## src/rtl/spin_pkg.sv

```systemverilog
// Shared types and constants for the LED wheel spinner: FSM states, default
// wheel size and the 8-bit LFSR seed/feedback taps.
package spin_pkg;

    typedef enum logic [1:0] {
        IDLE = 2'd0,
        SPIN = 2'd1,
        SLOW = 2'd2
    } state_e;

    localparam int         NUM_POS_DEF = 6;
    localparam logic [7:0] LFSR_SEED   = 8'hA5;
    // Feedback from bits 7,5,4,3 realises x^8+x^6+x^5+x^4+1.
    localparam logic [7:0] LFSR_TAPS   = 8'hB8;

endpackage

```

## src/rtl/lfsr8.sv

```systemverilog
// Free-running 8-bit Fibonacci LFSR; shifts every cycle and, being maximal
// length from a non-zero seed, never reaches the all-zero lock-up state.
module lfsr8
    import spin_pkg::*;
(
    input  logic       clk_i,
    input  logic       rst_ni,
    output logic [7:0] value_o
);

    logic [7:0] lfsr_q;
    logic [7:0] lfsr_d;

    always_comb begin
        lfsr_d = {lfsr_q[6:0], ^(lfsr_q & LFSR_TAPS)};
    end

    always_ff @(posedge clk_i or negedge rst_ni) begin
        if (!rst_ni) begin
            lfsr_q <= LFSR_SEED;
        end else begin
            lfsr_q <= lfsr_d;
        end
    end

    assign value_o = lfsr_q;

endmodule

```

## src/rtl/spin_ctrl.sv

```systemverilog
// LED wheel spinner: fast phase of a pseudo-random step count, then a slow
// phase with a growing step interval, then stop with a one-cycle done pulse.
module spin_ctrl
    import spin_pkg::*;
#(
    parameter int unsigned      NUM_POS    = NUM_POS_DEF,
    parameter int unsigned      CNT_W      = 16,
    parameter logic [CNT_W-1:0] STEP_INIT  = 16'd2500,
    parameter logic [CNT_W-1:0] STEP_INC   = 16'd1500,
    parameter logic [CNT_W-1:0] STEP_MAX   = 16'd40000,
    parameter logic [7:0]       FAST_STEPS = 8'd18,
    parameter bit               RAND_EN    = 1'b1
) (
    input  logic       clk_i,
    input  logic       rst_ni,
    input  logic       start_i,
    output logic [2:0] pos_o,
    output logic       running_o,
    output logic       done_o
);

    if (STEP_INIT < 1 || FAST_STEPS < 1) begin : g_param_check
        $error("spin_ctrl: STEP_INIT and FAST_STEPS must both be at least 1");
    end

    localparam logic [2:0]       POS_LAST = 3'(NUM_POS - 1);
    localparam logic [CNT_W-1:0] CNT_ONE  = CNT_W'(1);

    state_e           state_q, state_d;
    logic [CNT_W-1:0] tick_q, tick_d;
    logic [CNT_W-1:0] interval_q, interval_d;
    logic [7:0]       fast_left_q, fast_left_d;
    logic [2:0]       pos_q, pos_d;
    logic             running_q, running_d;
    logic             done_q, done_d;

    logic [7:0]       lfsr;
    logic [7:0]       rand_add;
    logic             step;
    logic [CNT_W:0]   interval_sum;
    logic             over_max;

    lfsr8 u_lfsr (
        .clk_i   (clk_i),
        .rst_ni  (rst_ni),
        .value_o (lfsr)
    );

    assign rand_add     = RAND_EN ? (lfsr & 8'h0F) : 8'd0;
    assign step         = (tick_q == interval_q - CNT_ONE);
    // Widened by one bit so a large increment cannot wrap below the ceiling.
    assign interval_sum = {1'b0, interval_q} + {1'b0, STEP_INC};
    assign over_max     = interval_sum > {1'b0, STEP_MAX};

    always_ff @(posedge clk_i or negedge rst_ni) begin
        if (!rst_ni) begin
            state_q     <= IDLE;
            tick_q      <= '0;
            interval_q  <= STEP_INIT;
            fast_left_q <= '0;
            pos_q       <= '0;
            running_q   <= 1'b0;
            done_q      <= 1'b0;
        end else begin
            state_q     <= state_d;
            tick_q      <= tick_d;
            interval_q  <= interval_d;
            fast_left_q <= fast_left_d;
            pos_q       <= pos_d;
            running_q   <= running_d;
            done_q      <= done_d;
        end
    end

    always_comb begin
        state_d = state_q;
        case (state_q)
            IDLE:    if (start_i) state_d = SPIN;
            SPIN:    if (step && fast_left_q == 8'd1) state_d = SLOW;
            SLOW:    if (step && over_max) state_d = IDLE;
            default: state_d = IDLE;
        endcase
    end

    always_comb begin
        tick_d      = tick_q;
        interval_d  = interval_q;
        fast_left_d = fast_left_q;
        pos_d       = pos_q;
        running_d   = running_q;
        done_d      = 1'b0;
        case (state_q)
            IDLE: begin
                running_d = 1'b0;
                if (start_i) begin
                    running_d   = 1'b1;
                    tick_d      = '0;
                    interval_d  = STEP_INIT;
                    fast_left_d = FAST_STEPS + rand_add;
                end
            end
            SPIN, SLOW: begin
                tick_d = tick_q + CNT_ONE;
                if (step) begin
                    tick_d = '0;
                    pos_d  = (pos_q == POS_LAST) ? 3'd0 : pos_q + 3'd1;
                    if (state_q == SPIN) begin
                        fast_left_d = fast_left_q - 8'd1;
                    end else if (over_max) begin
                        running_d = 1'b0;
                        done_d    = 1'b1;
                    end else begin
                        interval_d = interval_sum[CNT_W-1:0];
                    end
                end
            end
            default: ;
        endcase
    end

    assign pos_o     = pos_q;
    assign running_o = running_q;
    assign done_o    = done_q;

endmodule

```

## config.mk

```make
export PLATFORM = asap7
export DESIGN_NAME = spin_ctrl
export DESIGN_NICKNAME = d
export VERILOG_FILES = /design/src/rtl/spin_pkg.sv /design/src/rtl/lfsr8.sv /design/src/rtl/spin_ctrl.sv
export SDC_FILE = /design/constraint.sdc
export NUM_CORES = 1
export LEC_CHECK = 0
export BUFFER_PORTS_ARGS = -buffer_cell BUFx2_ASAP7_75t_R
export CAP_MARGIN = 20
export CORE_UTILIZATION = 50
export CORNER = WC
export CTS_CLUSTER_DIAMETER = 20
export CTS_CLUSTER_SIZE = 20
export DETAILED_ROUTE_END_ITERATION = 8
export PLACE_DENSITY = 0.72
export SLEW_MARGIN = 30
export SYNTH_ARGS = -nofsm -noshare
export SYNTH_HDL_FRONTEND = slang
export SYNTH_SLANG_ARGS = --single-unit
```

## constraint.sdc

```tcl
# times in ps, capacitances in fF
create_clock -name clk_i -period 620 [get_ports clk_i]
set_input_delay 155 -clock clk_i [delete_from_list [all_inputs] [get_ports clk_i]]
set_output_delay 155 -clock clk_i [all_outputs]
set_load 1 [all_outputs]
```

* Word-level counts from Yosys, hierarchy flattened
Cells that the tools add are included.
Operators by class: add/subtract/negate cells 6, multiply operators 0, div/mod/pow operators 0, $lt $le $gt $ge 1, equal/unequal tests 13, shifts and indexed selects 0, muxes and demuxes 26, bitwise gates (word level) 0, reduce and logical (&&, ||, !) cells 12
Operator list (count):
- $mux W16 | 6
- $pmux W16 S2 | 2
- $mux W8 | 3
- $add A16 B11 Y17 const B | 1
- $gt A17 B16 Y1 const B | 1
- $add A16 B1 Y16 const B | 1
- $eq A16 B16 Y1 | 1
- $ne A2 B2 Y1 const B | 8
- $pmux W8 S2 | 1
- $sub A16 B1 Y16 const B | 1
- $eq A8 B1 Y1 const B | 1
- $mux W1 | 8
- $reduce_and A4 Y1 | 2
- $reduce_xor A8 Y1 | 1
- $sub A8 B1 Y8 const B | 1
- $add A5 B4 Y6 const A | 1
- $mux W2 | 3
- $pmux W2 S3 | 1
- $reduce_and A5 Y1 | 1
- $reduce_and A2 Y1 | 2
- $add A3 B1 Y3 const B | 1
- $eq A3 B3 Y1 const B | 1
- $mux W3 | 1
- $reduce_and A3 Y1 | 1
- other kinds (7) | 8
Word-level totals: flip-flop bits (word level) 55, latch bits 0, RAM bits 0, ROM bits 0, bits of input ports 3, memories 0

* Depth between registers and ports, before layout
Gate-level depths: netlist (run 1).
depth in word-level cells 6, depth in mapped cells 10

* Hierarchy
A second synthesis (run 1) with hierarchy kept.
Second synthesis, totals: cells, all modules 449, area total of the unflattened synthesis 59.545 sq um
By module, submodules not included:
- spin_ctrl | times used 1, cells each 422, area each 55.083 sq um, seq. area each 17.059 sq um
- lfsr8 | times used 1, cells each 27, area each 4.461 sq um, seq. area each 3.033 sq um

* Worst setup path before layout (run 1)
Ideal clock, no wire load.
kind reg-to-reg, start point register interval_q[5], end point register interval_q[6], setup time 36.2 ps, arrival time 568.9 ps, data required time 583.8 ps, path slack 14.9 ps, stages on the path, launching flop included 10, buffers on the path 2, cell sequence DFFASRHQNx1 -> BUFx4f -> AND4x2 -> AND5x1 -> XNOR2x2 -> OR5x1 -> OR4x1 -> BUFx6f -> AO221x1 -> AOI21x1
On the way: cells in the longest elaborated chain, start to end 5, elaborated cells between the ends (all ways) 11, those cells by class add/sub (2); order compare (1); eq/ne (3); mux (4); reduce/logical (1)
Ends and longest elaborated chain:
- start, declared | line spin_ctrl.sv:31 | logic [CNT_W-1:0] interval_q, interval_d;
- start signal, assigned | line spin_ctrl.sv:67 | interval_q <= interval_d;
- branches (longest 5 deep; another with $add A16 B11 Y17)
Parallel ways; which one is timed is not known. The select of a mux whose other input is x is not followed. A chain may end at the register's enable or synchronous reset.

* Worst setup path after layout (run 1)
start point register interval_q[4], end point register interval_q[8]
The elaborated chain is that of the path after synthesis.

==> results.toml, run 1 <==
[run_status]
outcome = "finished, final reports clean"

[cells_and_area]
fillers = 584
synthToLayoutAreaGrowth_pct = 11.2
stdcell_area_um2 = 62.3
drive_gt1_share_pct = 28.2
layout.cells.most_common_list = "DFFASRHQNx1 (53), TIEHIx1 (53), INVx1 (39), BUFx2 (39), AND3x1 (32)"
antenna_cells = 0
ff_latch_area_um2 = 20.1
multi_input_area_um2 = 32.1
nets = 473

[logic_synthesis]
netlist_area_um2 = 56.0
ys_types = 41
synth_warnings = 1
synth.avg_cell_area_um2 = 0.142
yosys_register_bits = 53
ys_seq_area_share_pct = 35.9
synthCells = 394

[sta]
setup_viol = 0
hold_viol = 0
clock.fmax_ghz = 1.66
period_minus_slack_ps = 604
max_slew_margin_pct = 58.5
fin_skew_ps = 10.3
setup_tns_ps = 0
fin_crit_sh_pct = 97.4
tightest_slew_ps = 133
maxSlewViolCount = 0
rsz0062_at_grt = "no"

[critical_path]
start_kind = "flip-flop"
critical_path_buf_inv_count = 1
crit_start = "interval_q[4]"
cp_data_arrival_time_ps = 664
cpMaxStageDelayCell = "DFFASRHQNx1"
crit_path_end_kind = "flip-flop"
r2r_start = "interval_q[4]"
critPathKind = "flip-flop to flip-flop"
cpPeakStageDelay_ps = 106
cp.required_ps = 680
crit_family = "simple AND/OR/NAND/NOR gates"
worstPathCellList = "BUFx3, XNOR2x2, OR3x1, AO32x1, OR4x1, OR4x2, AO21x2, OAI22x1"
critPathMaxFanout = 8

[clock_network]
cts_made_buffers = 5
clk_pin_slew_worst_paths_ps = 74
clk_latency_ps = 91
cts_buffer_depth = 2
cts.hold.buffers_added = 0
clock_sinks = 53
ctsHtreeMaxLevel = 2
tritoncts = "done"
clockRootBuffer = "BUFx2"

[drt]
vias_per_cell = 7.34
drt-total-wl_um = 1060
wl_per_cell_um = 1.94
drtIter0Drc = 96
ant_nets = 0
num_vias = 4013
detail_route.first_pass.iterations = 4
drc = 0

[die]
rows = 38
io_pins = 8
start_util_pct = 51.8
die_area_um2 = 158
die_x_um = 12.6
die_h_um = 12.6
core_area_um2 = 108

[global_route]
grtUsageTotal_pct = 8.16
grt_pass1_vias = 3585
grt.overflow.total = 0
grt_max_degree = 31
grt_pass1_wl_um = 1740

[place]
hpwl_um = 821
gp_congestion = 0.620
placed_area_um2 = 61.3
io_buffers = 7

[power]
p_leak_uw = 0.718
ir_worst_vdd_uv = 927
powerDensity_nw_per_um2 = 1430

[min_path]
hp-class = "input pin to async pin"

[flow_run]
maxCapViolCount = 0
-- synthesized netlist by cell type, drive strengths merged --
cell type	count	area [um2]
AOI21	8	0.933
AO31	2	0.467
OAI22	1	0.146
OR2	7	0.612
AOI22	2	0.292
NOR2	9	0.787
AO211	2	0.467
AO22	5	0.656
AOI211	5	0.875
OA21	10	1.02
TIEHI	1	0.0437
AND5	11	1.46
XNOR2	18	2.90
BUF	23	2.23
AO32	8	0.933
AND3	33	3.00
OR4	10	1.02
AO21	25	2.20
INV	39	1.71
OR3	12	1.05
AOI221	5	1.02
NAND3	4	0.642
AND2	21	1.84
NAND2	25	2.25
OA31	2	0.437
DFFASRHQN	53	20.1
OR5	11	1.28
AO221	5	0.729
XOR2	15	2.41
OAI21	15	1.75
AND4	6	0.627
OA211	1	0.117
-- logic make-up after synthesis --
logic type      share of synthesized area [%]
buf+inv                                  7.03
flops                                    35.9
xor+xnor                                 9.48
other cells                            0.0781
compound gates                           21.5
simple gates                             26.0
-- worst reg2reg max path, stage by stage (launching register included) --
cell and delay, ps:
DFFASRHQNx1 106, BUFx3 45, XNOR2x2 69, OR3x1 54
AO32x1 47, OR4x1 70, OR4x2 100, AO21x2 60
OAI22x1 24
-- registers in the layout, indices dropped and copies added, names as in the netlist --
signal,flops
u_lfsr.value_o,8
state_q,2
fast_left_q,8
running_o,1
pos_o,3
interval_q,14
tick_q,16
done_o,1
-- power breakdown --
group          internal [uW]  switching [uW]  leakage (uW)
Sequential              49.9               0         0.116
Combinational          0.347            3.44         0.594
Clock                   9.21            25.3       0.00849
-- worst paths after layout --
kind,cells past startpoint,slack (ps),end
worst max-delay path,8,16,interval_q[8]
worst min-delay path,1,60,tick_q[13]
worst max register to register,8,16,interval_q[8]
worst min register to register,1,66,u_lfsr.value_o[7]
max in group asynchronous,2,407,u_lfsr.value_o[0]
min in group clk_i,1,66,u_lfsr.value_o[7]
-- timing repair --
action,4_1_cts,5_1_grt
pin swaps,0,1
endpoints found under the setup margin,2,15
gates resized for setup,1,4
setup buffers,0,1
-- metal layers --
metal	routed length, um	up-vias	global-route usage [%]
M2	418	2241	20.6
M7	0	-	0
M6	0	0	0
M5	17	0	1.68
M4	101	17	1.55
M3	526	241	16.0
M1	-	1514	-
-- cell type report --
class / count / area share, %
clock buffer: 6 / 0.703
tap: 76 / 3.56
clock inverter: 2 / 0.281
timing repair buffer: 40 / 5.13
sequential: 53 / 32.3
inverter: 39 / 2.74
multi-input combinational: 278 / 51.6
tie: 53 / 3.72
-- through the flow --
step / hold WS (ps) / utilization, % / power, uW / worst slack, ps / std cells
2_1_floorplan: 67.2 / - / 54.0 / 14.9 / 446
3_3_place_gp: 67.8 / 56.8 / 56.1 / 19.0 / 538
3_5_place_dp: 68.9 / 56.8 / 56.1 / 7.26 / 538
4_1_cts: 60.2 / 57.4 / 90.0 / 4.32 / 546
5_1_grt: 56.9 / 57.6 / 92.9 / 3.09 / 547
6_report: 60.4 / 57.6 / 89.0 / 16.2 / 547
No activity file was read; power rests on OpenSTA's default activity.
==> run 2: changes to the inputs <==
SYNTH_HIERARCHICAL = 1   (was unset)
SYNTH_MINIMUM_KEEP_SIZE = 0   (was unset)
==> results.toml, run 2 <==
[clock_network]
clk_pin_slew_worst_paths_ps = 50
cts.hold.buffers_added = 0
tritoncts = "done"
cts_made_buffers = 5
cts_buffer_depth = 2
ctsHtreeMaxLevel = 2
clk_latency_ps = 90
clock_sinks = 53
clockRootBuffer = "BUFx4"

[cells_and_area]
nets = 526
stdcell_area_um2 = 66.9
largest_reg_flops = 16
layout.cells.non_filler = 604
fillers = 642
drive_gt1_share_pct = 31.3
regMostFlops = "tick_q"
antenna_cells = 0
synthToLayoutAreaGrowth_pct = 12.8
layout.cells.most_common_list = "INVx1 (54), DFFASRHQNx1 (53), TIEHIx1 (53)"
top_regs = "tick_q x16, interval_q x14"
layout_commonest_cell = "INVx1"

[sta]
tightest_slew_ps = 140
period_minus_slack_ps = 614
hold_viol = 0
max_slew_margin_pct = 56.3
fin_crit_sh_pct = 99.0
maxSlewViolCount = 0
setup_viol = 0
setup_tns_ps = 0
finalWorstSetupSlack_ps = 5.94
fin_skew_ps = 7.97
rsz0062_at_grt = "yes"
clock.fmax_ghz = 1.63

[place]
placed_cells = 593
gp_congestion = 0.618
hpwl_um = 891
place_ws_ps = 5.65
io_buffers = 7
placed_area_um2 = 65.0

[global_route]
grtUsageTotal_pct = 8.79
grt_pass1_vias = 3877
grt_pass1_wl_um = 1900
grt.overflow.total = 0
grt_max_degree = 40

[power]
ir_worst_vdd_uv = 1490
p_sw_uw = 67.8
p_leak_uw = 0.749
switching_share_pct = 38.0
pwr-share-clk_pct = 24.8
internal_power_uw = 110
pwr-share-comb_pct = 34.4
powerDensity_nw_per_um2 = 2670
seqPwrFrac_pct = 40.7

[critical_path]
r2r_start = "interval_q[3]"
start_kind = "flip-flop"
critPathMaxFanout = 10
cpPeakStageDelay_ps = 116
crit_path_end_kind = "flip-flop"
cpMaxStageDelayCell = "DFFASRHQNx1"
reg2reg_setup_slack_ps = 6
critical_path_buf_inv_count = 1
critPathKind = "flip-flop to flip-flop"
reg2regPathDepth = 8
cp.required_ps = 682
worstPathCellList = "BUFx6f, XOR2x2, OR3x1, AO31x2, OR5x1, NOR3x1, AND5x1, OA21x2"
cp_data_arrival_time_ps = 676
timing.rr.end = "interval_q[7]"
crit_family = "simple AND/OR/NAND/NOR gates"

[logic_synthesis]
synth.avg_cell_area_um2 = 0.133
synthCells = 445
synth_warnings = 33
netlist_area_um2 = 59.3

[die]
die_h_um = 12.9
start_util_pct = 50.6
rows = 40
core_area_um2 = 117
die_x_um = 12.9
die_area_um2 = 166
io_pins = 8

[drt]
top_layer_used = "M5"
vias_per_cell = 7.23
detail_route.first_pass.iterations = 5
routedLengthm2_um = 453
drt-total-wl_um = 1190
drtIter0Drc = 113
num_vias = 4364
wl_m4_um = 104
wl_m3_um = 610
ant_nets = 0
drc = 0
wl_per_cell_um = 1.97

[flow_run]
maxCapViolCount = 0

[run_status]
outcome = "finished, final reports clean"

[min_path]
hp-class = "input pin to async pin"
## run 2: changes by cell type in the layout (fill, tap and decap cells not counted), moves of 7 or more
cell,previous run,this run
OA21x2,10,18
INVx1,39,54
AND4x1,5,21
BUFx2,39,47
AND2x2,21,14
AND3x1,32,16
NOR2x1,9,16
AO21x1,23,44
OR2x2,7,17
## run 2: power groups by stage
stage	combinational (uW)	clock, uW	sequential (uW)
floorplan	52.5	0	73.1
global placement	59.1	0	74.1
detailed placement	59.9	0	74.3
CTS	60.1	45.4	72.5
global route	64.1	47.5	73.3
finish	61.4	44.3	72.7
## run 2: how the worst max path moves through the flow
stage	from	endpoint	slack, ps	depth (start not counted)
after floorplan	interval_q[9]	interval_q[4]	2	9
after global placement	interval_q[5]	interval_q[2]	12	9
after detailed placement	interval_q[3]	interval_q[2]	6	9
after CTS	interval_q[3]	interval_q[15]	5	8
after global routing	interval_q[3]	interval_q[7]	-5	8
final	interval_q[3]	interval_q[7]	6	8
## run 2: what timing repair did
item | in CTS | in global routing
gates resized for setup | 1 | 1
pin swaps | 0 | 3
setup endpoints to repair | 2 | 14
setup buffers | 0 | 1
## run 2: routing by layer
| metal | GRT usage (%) | vias to the layer above |
|---|---|---|
| M1 | - | 1649 |
| M2 | 21.7 | 2454 |
| M3 | 17.8 | 242 |
| M4 | 1.47 | 19 |
| M5 | 1.86 | 0 |
| M6 | 0 | 0 |
| M7 | 0 | - |
## run 2: final cells by class
type	count	area, um2	area share (%)
Tie cell	53	2.32	3.47
Inverter	54	2.36	3.53
Tap cell	80	2.33	3.49
Timing Repair Buffer	56	4.77	7.13
Sequential cell	53	20.1	30.0
Multi-Input combinational cell	300	33.7	50.4
Clock buffer	5	0.510	0.763
Clock inverter	3	0.773	1.16
## run 2: stage by stage
step | total power, uW | utilization (%) | hold WS (ps)
6_report | 178 | 57.1 | 49.9
5_1_grt | 185 | 57.1 | 46.8
4_1_cts | 178 | 56.6 | 69.2
3_5_place_dp | 134 | 55.4 | 69.6
3_3_place_gp | 133 | 55.4 | 68.6
2_1_floorplan | 126 | - | 67.2
==> run 3: changes to the inputs <==
GPL_TIMING_DRIVEN = 0   (was unset)
==> results.toml, run 3 (synthesis results as in run 2) <==
[global_route]
grt_pass1_vias = 3935
grt_max_degree = 27
grt_pass1_wl_um = 1890
grtUsageTotal_pct = 8.68
grt.overflow.total = 0

[clock_network]
cts.hold.buffers_added = 0
clk_pin_slew_worst_paths_ps = 46
clockRootBuffer = "BUFx4"
cts_made_buffers = 5
tritoncts = "done"
clk_latency_ps = 86
clock_sinks = 53
ctsHtreeMaxLevel = 2
cts_buffer_depth = 2

[critical_path]
cp_data_arrival_time_ps = 681
critPathKind = "flip-flop to flip-flop"
cpPeakStageDelay_ps = 102
worstPathCellList = "BUFx6f, AND4x2, AND4x1, XNOR2x2, OR5x1, OR5x1, BUFx6f, OR4x1, NAND2x1"
crit_path_end_kind = "flip-flop"
cpMaxStageDelayCell = "DFFASRHQNx1"
critPathMaxFanout = 5
start_kind = "flip-flop"
cp.required_ps = 680

[die]
die_area_um2 = 166
die_h_um = 12.9
rows = 40
die_x_um = 12.9
core_area_um2 = 117
io_pins = 8
start_util_pct = 50.6

[drt]
routedLengthm2_um = 457
wl_m4_um = 86
drc = 0
ant_nets = 0
num_vias = 4450
wl_m3_um = 620
vias_per_cell = 7.17
drt-total-wl_um = 1190
detail_route.first_pass.iterations = 4
wl_per_cell_um = 1.91
drtIter0Drc = 88

[cells_and_area]
top_regs = "tick_q x16, interval_q x14"
antenna_cells = 0
layout.cells.most_common_list = "INVx1 (54), BUFx2 (54), DFFASRHQNx1 (53), TIEHIx1 (53), AO21x1 (44)"
fillers = 590
nets = 544
final_util_pct = 58.6
largest_reg_flops = 16
regMostFlops = "tick_q"
synthToLayoutAreaGrowth_pct = 16.0
drive_gt1_share_pct = 34.0

[sta]
tightest_slew_ps = 96.7
fin_skew_ps = 6.41
max_slew_margin_pct = 69.8
maxSlewViolCount = 0
hold_viol = 0
setup_tns_ps = -1.04
fin_crit_sh_pct = 100
rsz0062_at_grt = "yes"
clock.fmax_ghz = 1.61
finalWorstSetupSlack_ps = -1.04
period_minus_slack_ps = 621
setup_viol = 1

[place]
gp_congestion = 0.607
place_ws_ps = -49.0
io_buffers = 7
hpwl_um = 881

[power]
seqPwrFrac_pct = 40.8
p_sw_uw = 64.3
pwr-share-clk_pct = 24.5
internal_power_uw = 114
pwr-share-comb_pct = 34.7
powerDensity_nw_per_um2 = 2610
switching_share_pct = 35.8
p_leak_uw = 0.813
total_power_uw = 179
ir_worst_vdd_uv = 1350

[run_status]
outcome = "complete, but fails checks"
violations = "setup timing"

[flow_run]
maxCapViolCount = 0

[min_path]
hp-class = "input pin to async pin"
[run 3: changes by cell type in the layout (fill, tap and decap cells not counted), sizes merged]
cell / change
INV: -1
BUF: +19
CKINVDC: -1
[run 3: cell type report]
| type | instances | area, um2 | area share [%] |
|---|---|---|---|
| inverters | 54 | 2.36 | 3.44 |
| clock inverters | 1 | 0.321 | 0.467 |
| well taps | 80 | 2.33 | 3.39 |
| flip-flops and latches | 53 | 20.1 | 29.2 |
| clock buffers | 6 | 0.714 | 1.04 |
| multi-input cells | 300 | 33.9 | 49.2 |
| repair buffers | 38 | 3.35 | 4.88 |
| plain buffers | 36 | 3.40 | 4.94 |
| tie cells | 53 | 2.32 | 3.37 |
[run 3: stage by stage]
stage / instance area (um2) / hold WS (ps) / instances
floorplan: 61.5 / 67.2 / 496
global placement: 64.4 / 68.1 / 583
detailed placement: 65.0 / 68.7 / 585
CTS: 66.9 / 61.6 / 600
global route: 68.7 / 59.0 / 621
finish: 68.7 / 63.2 / 621
[run 3: power by group through the flow]
stage	Sequential [uW]	Combinational (uW)	Clock (uW)
6_report	73.2	62.3	43.9
5_1_grt	73.8	64.7	46.8
4_1_cts	73.0	60.7	44.4
3_5_place_dp	74.8	59.8	0
3_3_place_gp	74.6	57.9	0
2_1_floorplan	73.1	52.5	0
[run 3: routing by layer]
layer	vias up	global-route usage, %
M1	1684	-
M2	2477	20.6
M3	257	18.4
M4	30	1.37
M5	2	1.74
M6	0	0
M7	-	0
[run 3: final timing paths]
path / start / to / slack [ps] / depth (start not counted)
max: interval_q[7] / interval_q[10] / -1 / 9
min: rst_ni / tick_q[13] / 63 / 1
max in group asynchronous: rst_ni / u_lfsr/value_o[2] / 468 / 2
min in group clk_i: u_lfsr/value_o[6] / u_lfsr/value_o[7] / 67 / 1
min reg2reg: u_lfsr/value_o[6] / u_lfsr/value_o[7] / 67 / 1
max reg2reg: interval_q[7] / interval_q[10] / -1 / 9
[run 3: worst max-delay path, delay by kind of cell (launching register included)]
kind	cells	cell delay, ps
DFF	1	102
and+or+nand+nor	6	354
xor gates and xnor gates	1	60
buffers and inverters	2	77
[run 3: timing repair]
item	4_1_cts	5_1_grt
pin swaps	5	7
setup buffers	7	20
cloned	1	1
endpoints found under the setup margin	39	17
gates resized for setup	8	11
